$ cat src/rtl/fetch_unit.sv
// Instruction-fetch stage: PC, single-outstanding memory request, and a small
// {pc, instr} queue feeding decode. Redirect flushes and drops any stale reply.
module fetch_unit #(
    parameter logic [31:0] RESET_PC = 32'h0000_0000,
    parameter int          DEPTH    = 2
) (
    input  logic        clk,
    input  logic        reset,
    output logic        imem_req_out,
    output logic [31:0] imem_addr_out,
    input  logic        imem_ready_in,
    input  logic        imem_valid_in,
    input  logic [31:0] imem_data_in,
    input  logic        redirect_in,
    input  logic [31:0] redirect_pc_in,
    input  logic        stall_in,
    output logic        valid_out,
    output logic [31:0] instr_out,
    output logic [31:0] pc_seq_out,
    output logic [31:0] pc_seq_2_out
);

    localparam int AW = (DEPTH > 1) ? $clog2(DEPTH) : 1;
    localparam logic [AW:0] FULL_CNT = DEPTH[AW:0];

    // REQ: may issue a fetch | WAIT: reply will be queued | DROP: reply will be discarded
    typedef enum logic [1:0] {ST_REQ, ST_WAIT, ST_DROP} state_t;

    state_t        r_state;
    state_t        w_state_nxt;
    logic [31:0]   r_fetch_pc;
    logic [31:0]   r_tag;
    logic [31:0]   r_q_pc    [DEPTH];
    logic [31:0]   r_q_instr [DEPTH];
    logic [AW-1:0] r_rd_ptr;
    logic [AW-1:0] r_wr_ptr;
    logic [AW:0]   r_count;

    logic          w_empty;
    logic          w_req;
    logic          w_accept;
    logic          w_push;
    logic          w_pop;
    logic [31:0]   w_redirect_pc;

    always_comb begin
        w_empty       = (r_count == '0);
        w_req         = !reset && (r_state == ST_REQ) && (r_count < FULL_CNT);
        w_accept      = w_req && imem_ready_in;
        w_push        = (r_state == ST_WAIT) && imem_valid_in && !redirect_in;
        w_pop         = !w_empty && !stall_in && !redirect_in;
        w_redirect_pc = redirect_pc_in & 32'hFFFF_FFFC;
    end

    always_comb begin
        w_state_nxt = r_state;
        if (redirect_in) begin
            // A request still in flight after this cycle must have its reply dropped.
            if ((r_state == ST_REQ && w_accept) || (r_state != ST_REQ && !imem_valid_in))
                w_state_nxt = ST_DROP;
            else
                w_state_nxt = ST_REQ;
        end else begin
            case (r_state)
                ST_REQ:  if (w_accept)      w_state_nxt = ST_WAIT;
                ST_WAIT: if (imem_valid_in) w_state_nxt = ST_REQ;
                ST_DROP: if (imem_valid_in) w_state_nxt = ST_REQ;
                default:                    w_state_nxt = ST_REQ;
            endcase
        end
    end

    always_ff @(posedge clk) begin
        if (reset) begin
            r_state    <= ST_REQ;
            r_fetch_pc <= RESET_PC;
            r_tag      <= '0;
            r_rd_ptr   <= '0;
            r_wr_ptr   <= '0;
            r_count    <= '0;
        end else begin
            r_state <= w_state_nxt;
            if (redirect_in) begin
                r_fetch_pc <= w_redirect_pc;
                r_rd_ptr   <= '0;
                r_wr_ptr   <= '0;
                r_count    <= '0;
            end else begin
                if (w_accept) begin
                    r_tag      <= r_fetch_pc;
                    r_fetch_pc <= r_fetch_pc + 32'd4;
                end
                if (w_push)
                    r_wr_ptr <= r_wr_ptr + 1'b1;
                if (w_pop)
                    r_rd_ptr <= r_rd_ptr + 1'b1;
                r_count <= r_count + {{AW{1'b0}}, w_push} - {{AW{1'b0}}, w_pop};
            end
        end
    end

    always_ff @(posedge clk) begin
        if (w_push) begin
            r_q_pc[r_wr_ptr]    <= r_tag;
            r_q_instr[r_wr_ptr] <= imem_data_in;
        end
    end

    always_comb begin
        imem_req_out  = w_req;
        imem_addr_out = r_fetch_pc;
        valid_out     = !w_empty;
        instr_out     = w_empty ? 32'h0 : r_q_instr[r_rd_ptr];
        pc_seq_out    = w_empty ? 32'h0 : r_q_pc[r_rd_ptr] + 32'd4;
        pc_seq_2_out  = w_empty ? 32'h0 : r_q_pc[r_rd_ptr] + 32'd8;
    end

endmodule

$ cat config.mk
export PLATFORM = asap7
export DESIGN_NAME = fetch_unit
export DESIGN_NICKNAME = d
export VERILOG_FILES = /design/src/rtl/fetch_unit.sv
export SDC_FILE = /design/constraint.sdc
export NUM_CORES = 1
export LEC_CHECK = 0
export BUFFER_PORTS_ARGS = -buffer_cell BUFx2_ASAP7_75t_R
export CAP_MARGIN = 20
export CORE_MARGIN = 1.2
export CORE_UTILIZATION = 40
export CORNER = BC
export CTS_CLUSTER_DIAMETER = 25
export CTS_CLUSTER_SIZE = 16
export DETAILED_ROUTE_END_ITERATION = 8
export HOLD_SLACK_MARGIN = 15.0
export SYNTH_ARGS = -nofsm -noshare
export SYNTH_HDL_FRONTEND = slang
export SYNTH_SLANG_ARGS = --single-unit
export TNS_END_PERCENT = 100
$ cat constraint.sdc
# times in ps, capacitances in fF
create_clock -name clk -period 210 [get_ports clk]
set_input_delay 10.5 -clock clk [delete_from_list [all_inputs] [get_ports clk]]
set_output_delay 10.5 -clock clk [all_outputs]
set_load 1 [all_outputs]
==> flow_summary_export.csv, run 1 <==
group,metric,value,unit
setup_path,arrival,315,ps
synthesis,ys.flop_type,"DFFHQNx1",
timing,finClkSkew,5.17,ps
finish,multi_input_area,88.4,sq um
route,dr.pass1.iters,4,
finish,antenna_cells,0,
setup_path,cp_num_cells,9,
synthesis,synth.distinct_cells,32,
setup_path,start_kind,"flip-flop",
cts,root_buffer,"BUFx4",
synthesis,netlist_area,152,sq um
setup_path,r2r_cells,7,
floorplan,die_h,21.9,microns
timing,max_freq,3080,MHz
route,vias_per_cell,6.59,
grt,overflow,0,
setup_path,worst-path-buf-inv,3,
timing,setup_viol,107,
cts,cts_sinks,191,
status,status,"finished with violations",
route,drt-m2-wl,1.74,mm
timing,min_period_over_period,155,%
cts,h-tree-depth,4,
timing,tightest_slew,127,ps
grt,grt_pass1_wl,6.32,mm
synthesis,synth_seq_area_share,36.7,%
setup_path,cpMostUsedCell,"BUFx3",
run,cap_viol_max_count,0,
finish,regArea,55.7,sq um
min_path,min_path_type,"in2reg",
finish,fillerInstances,1865,
place,gp_congestion,0.561,
setup_path,rr_endpoint,"imem_addr_out[23]$_SDFFE_PP0P_",
grt,grt_use_total,10.1,%
timing,finalSetupTns,-7490,ps
route,route.detailed.drc,0,
floorplan,die_w,21.9,microns
setup_path,slowest_delay,52,ps
route,m3_wirelength,1.89,mm
finish,final_nets,1950,
synthesis,ys_ff_latch,191,
power,leakage,0.161,uW
route,drtIter0Drc,191,
route,ant_nets,0,
route,finalWirelength,4.05,mm
setup_path,cp-end-kind,"primary output",
setup_path,crit_family,"simple AND/OR/NAND/NOR gates",
setup_path,crit_slowest_cell,"DFFHQNx3",
grt,grt_max_degree,51,
synthesis,post-synth-top-area-cell,"DFFHQNx1",
power,ir_worst_vdd,7.03,mV
route,top_layer,"M5",
synthesis,yosysWarnings,1,
setup_path,r2r_start,"imem_addr_out[6]$_SDFFE_PP0P_",
finish,fin_util,58.7,%
setup_path,cp_cell_sequence,"BUFx6f -> OR3x1 -> OA21x2 -> OR5x2 -> OR2x2 -> OR4x1 -> BUFx3 -> AOI221x1 -> BUFx3",
synthesis,synth_top_area_share,36.7,%
min_path,whs_path_depth,7,
finish,drive_gt1_share,58.3,%
timing,finalWorstSetupSlack,-115,ps
floorplan,num_rows,71,
cts,clockBufferDepth,2,
timing,rsz0062_at_grt,"yes",
cts,cts_buffers,17,
finish,layout_common_cells,"BUFx2, BUFx3, DFFHQNx1",
place,port-buffer-count,191,
min_path,min-delay-start,"imem_data_in[13]",
cts,clkTransAtPathRegs,15,ps
grt,grt_pass1_vias,12478,
synthesis,async_flop_share,0,%
min_path,whs_endpoint,"r_q_instr[0][13]$_DFFE_PP_",
finish,area_growth,43.9,%
synthesis,synth.avg_cell_area,0.125,sq um
synthesis,synth.area.top_cells,"DFFHQNx1, AND2x2, AO21x1",
cts,clk_latency,65,ps
timing,holdWs,17.9,ps
timing,slew_violations,0,
setup_path,rrSetupSlack,-11,ps
cts,cts_tree,"built",
finish,mostFrequentLayoutCell,"BUFx2",
setup_path,critical_path_required,200,ps
route,wl_per_cell,1.99,microns
setup_path,worstSetupPathType,"reg2out",
timing,relSlewSlack,60.4,%
floorplan,fp.dieArea,479,sq um
timing,hold_violations,0,
power,powerDensity,20600,nW/um^2
place,place_hpwl,2.80,mm
timing,timing.final.crit_period,325,ps
route,wl_m4,315,microns
floorplan,ioPinCount,200,
route,vias,13408,
floorplan,initial_core_util,40.8,%
synthesis,syn_inst,1215,
status,violations,"negative setup slack",
setup_path,worstPathMaxFanout,5,
floorplan,core,373,sq um
[repair_timing]
item / 4_1_cts / 5_1_grt
setup buffers: 20 / 9
cloned: 3 / 1
hold buffers: 320 / 0
resized for setup: 79 / 44
hold endpoints to repair: 119 / 0
setup endpoints to repair: 101 / 127
pin swaps: 38 / 52
[state kept, by name, indices dropped and copies added, names as in the netlist, named ones only]
| register | count |
|---|---|
| r_rd_ptr | 1 |
| r_q_instr | 64 |
| imem_addr_out | 30 |
| r_tag | 30 |
| r_q_pc | 60 |
| r_state | 2 |
| r_wr_ptr | 1 |
| r_count | 2 |
[stage by stage]
stage | worst slack (ps) | total power (uW) | cell area, sq um | std cells
after detailed placement | -46.6 | 3070 | 182 | 1651
after global placement | -44.0 | 3070 | 182 | 1651
after global routing | -125 | 4630 | 219 | 2035
after CTS | -114 | 4450 | 216 | 2026
after floorplan | -18.9 | 2690 | 153 | 1220
final | -115 | 4500 | 219 | 2035
[power by group]
| part | total (uW) | switching [uW] | internal [uW] |
|---|---|---|---|
| Combinational | 1490 | 606 | 880 |
| Sequential | 1800 | 152 | 1640 |
| Clock | 1220 | 592 | 629 |
| Total | 4500 | 1350 | 3150 |
[per-layer routing]
layer	up-vias	global-route usage [%]
M3	650	19.7
M5	0	2.26
M2	7174	24.6
M4	118	2.71
M6	0	0
M7	-	0
M1	5466	-
[worst max-delay path by stage]
| stage | startpoint | endpoint | slack [ps] |
|---|---|---|---|
| after CTS | flip-flop | pc_seq_2_out[31] | -114 |
| after global routing | flip-flop | pc_seq_out[29] | -125 |
| after detailed placement | flip-flop | pc_seq_out[28] | -47 |
| after global placement | flip-flop | pc_seq_out[28] | -44 |
| final | flip-flop | pc_seq_out[29] | -115 |
| after floorplan | imem_addr_out[2]$_SDFFE_PP0P_ | imem_addr_out[18]$_SDFFE_PP0P_ | -19 |
[area by class of cell]
class | instances | area share (%)
multi-input cells | 846 | 40.5
repair buffers | 735 | 27.6
flip-flops and latches | 191 | 25.5
clock buffers | 20 | 1.95
well taps | 142 | 1.89
inverters | 83 | 1.72
clock inverters | 12 | 0.734
tie cells | 6 | 0.120
[kinds of logic (layout without fill, tap and decap cells)]
family,Yosys count,count (layout),share of synthesized area [%]
buf+inv,177,850,7.33
other cells,1,6,0.0288
compound gates,355,355,25.3
xor+xnor,31,31,3.35
flops,191,191,36.7
simple gates,460,460,27.3
[worst register-to-register path: stages (launching register included)]
cell      delay (ps)
DFFHQNx1          39
OR5x1             37
OR4x1             37
BUFx6f            19
OR4x1             32
XNOR2x2           24
AO21x1            13
AND2x2            14
[synthesized netlist by cell type (26+ instances only)]
cell / n
DFFHQNx1: 191
AND2x2: 128
AO21x1: 121
NAND2x1: 96
AOI21x1: 85
BUFx2: 82
INVx1: 82
OA211x2: 76
NOR2x1: 64
AND3x1: 59
OR3x1: 36
OA21x2: 35
OR4x1: 26
Note: power is estimated with default switching activity, not from simulation.
==> inputs of run 2 (changes only) <==
--- a/config.mk
+++ b/config.mk
@@ -14,6 +14,7 @@
 export CTS_CLUSTER_SIZE = 16
 export DETAILED_ROUTE_END_ITERATION = 8
 export HOLD_SLACK_MARGIN = 15.0
+export SETUP_SLACK_MARGIN = 40.0
 export SYNTH_ARGS = -nofsm -noshare
 export SYNTH_HDL_FRONTEND = slang
 export SYNTH_SLANG_ARGS = --single-unit
==> run 2 against run 1 <==
The flow still finishes with violations (negative setup slack); flip-flop and latch count did not move; cell count fell by 0.39%; combinational power barely moved; setup slack improved by 3.6 ps.
==> flow_summary_export.csv, run 2 (synthesis gave the netlist of run 1 again) <==
group,metric,value,unit
grt,overflow,0,
cts,h-tree-depth,4,
finish,layout_common_cells,"BUFx2, BUFx3, DFFHQNx1",
setup_path,worstPathMaxFanout,5,
cts,clk_latency,66,ps
setup_path,critical_path_required,200,ps
power,swShare,29.9,%
cts,cts_sinks,191,
route,dr.pass1.iters,4,
cts,cts_tree,"built",
grt,grt_busiest_layer,"M2",
power,clkPwrFrac,27.3,%
route,route.detailed.drc,0,
timing,finalSetupTns,-7008,ps
route,drtIter0Drc,211,
floorplan,fp.dieArea,479,sq um
power,powerDensity,20100,nW/um^2
floorplan,core,373,sq um
setup_path,crit_slowest_cell,"DFFHQNx3",
timing,tightest_slew,77.3,ps
finish,antenna_cells,0,
grt,use_m2,24.5,%
power,switchingPower,1340,uW
power,leakage,0.167,uW
timing,max_freq,3110,MHz
status,violations,"negative setup slack",
power,power,4470,uW
grt,grt_max_degree,51,
place,dp_slack,-47.4,ps
timing,min_period_over_period,153,%
floorplan,die_h,21.9,microns
cts,root_buffer,"BUFx4",
finish,largest_reg_flops,64,
timing,finalWorstSetupSlack,-112,ps
timing,slew_violations,0,
route,wl_per_cell,2.03,microns
route,ant_nets,0,
finish,mostFrequentLayoutCell,"BUFx2",
setup_path,arrival,311,ps
finish,top_register,"r_q_instr",
timing,relSlewSlack,75.9,%
setup_path,crit_family,"simple AND/OR/NAND/NOR gates",
timing,timing.final.crit_period,322,ps
finish,area_growth,46.5,%
setup_path,worstSetupPathType,"reg2out",
run,cap_viol_max_count,0,
route,finalWirelength,4.11,mm
grt,grt.m3_usage,19.3,%
grt,grt_pass1_vias,12489,
place,placed_cell_area,184,sq um
timing,hold_violations,0,
setup_path,cp-end-kind,"primary output",
finish,top_regs,"r_q_instr: 64 flops, r_q_pc: 60 flops",
timing,setup_viol,104,
route,vias_per_cell,6.73,
floorplan,num_rows,71,
timing,finClkSkew,5.40,ps
grt,grt_pass1_wl,6.27,mm
finish,drive_gt1_share,58.2,%
grt,grt_use_total,9.99,%
floorplan,die_w,21.9,microns
floorplan,initial_core_util,40.8,%
finish,final_nets,1942,
status,status,"finished with violations",
route,vias,13647,
setup_path,cp_cell_sequence,"BUFx6f -> BUFx6f -> OR2x2 -> OA33x2 -> OR4x1 -> OR3x1 -> OR4x1 -> OAI21x1 -> BUFx2",
power,power_frac_seq,40.1,%
floorplan,ioPinCount,200,
cts,clockBufferDepth,2,
cts,cts_buffers,17,
grt,grt.m4_usage,2.84,%
place,place_hpwl,2.85,mm
power,internal_power,3130,uW
cts,clkTransAtPathRegs,16,ps
setup_path,slowest_delay,52,ps
power,comb_power_share,32.6,%
place,gp_congestion,0.566,
finish,final_cell_area,223,sq um
setup_path,start_kind,"flip-flop",
place,port-buffer-count,191,
power,ir_worst_vdd,7.84,mV
timing,rsz0062_at_grt,"yes",
setup_path,worst-path-buf-inv,3,
min_path,min_path_type,"in2reg",
[run 2: cell types whose count changed in the layout (fill, tap and decap cells not counted), moves of 2 or more]
cell / change
NAND2x1: +2
CKINVDCx5p33: +4
BUFx12f: +7
BUFx2: -4
INVx5: -5
BUFx6f: +6
AND2x4: +33
BUFx3: -21
INVx3: +3
AND2x2: -34
BUFx12: -2
NAND2x2: -2
BUFx4f: +6
[run 2: metal layers]
metal	vias up	wire, microns
M1	5447	-
M5	0	99
M4	100	342
M3	677	1900
M7	-	0
M2	7423	1770
M6	0	0
[run 2: repair_timing]
action,in CTS,in global routing
pin swaps,43,38
resized for setup,80,65
gates cloned,1,6
hold buffers,319,1
setup buffers,17,8
hold endpoints to repair,117,1
endpoints found under the setup margin,257,273
[run 2: through the flow]
stage	hold slack [ps]	cells	utilization, %
finish	19.6	2027	59.7
global route	15.5	2027	59.7
CTS	15.1	2012	58.6
detailed placement	26.8	1643	49.4
global placement	26.8	1643	49.4
floorplan	13.5	1220	-
[run 2: worst register-to-register path, stage delays in order, from the launching register on]
cell      delay [ps]
DFFHQNx1          45
OR5x1             34
OR4x1             30
BUFx6f            18
BUFx6f            17
OR4x1             30
XNOR2x1           17
AO21x1            15
AND2x2            14
[run 2: power groups by stage]
stage          clock (uW)  sequential [uW]  combinational (uW)
6_report             1220             1790                1460
5_1_grt              1280             1800                1520
3_3_place_gp            0             1830                1250
3_5_place_dp            0             1830                1260
2_1_floorplan           0             1840                 873
4_1_cts              1240             1780                1430
[run 2: path summary, 6_finish.rpt]
check / startpoint / endpoint / slack, ps / cells after the start
max: flip-flop / pc_seq_2_out[31] / -112 / 9
min: imem_data_in[23] / r_q_instr[0][23]$_DFFE_PP_ / 20 / 7
min reg2reg: r_q_pc[0][27]$_DFFE_PP_ / r_q_pc[0][27]$_DFFE_PP_ / 37 / 1
max reg2reg: imem_addr_out[2]$_SDFFE_PP0P_ / imem_addr_out[20]$_SDFFE_PP0P_ / -13 / 8
[run 2: cell type report]
cell class,count,area [sq um]
inverters,83,3.75
well taps,142,4.14
flip-flops and latches,191,55.7
fillers,1874,150
tie cells,6,0.262
clock buffers,20,4.36
multi-input cells,846,90.4
repair buffers,727,61.5
clock inverters,12,2.36
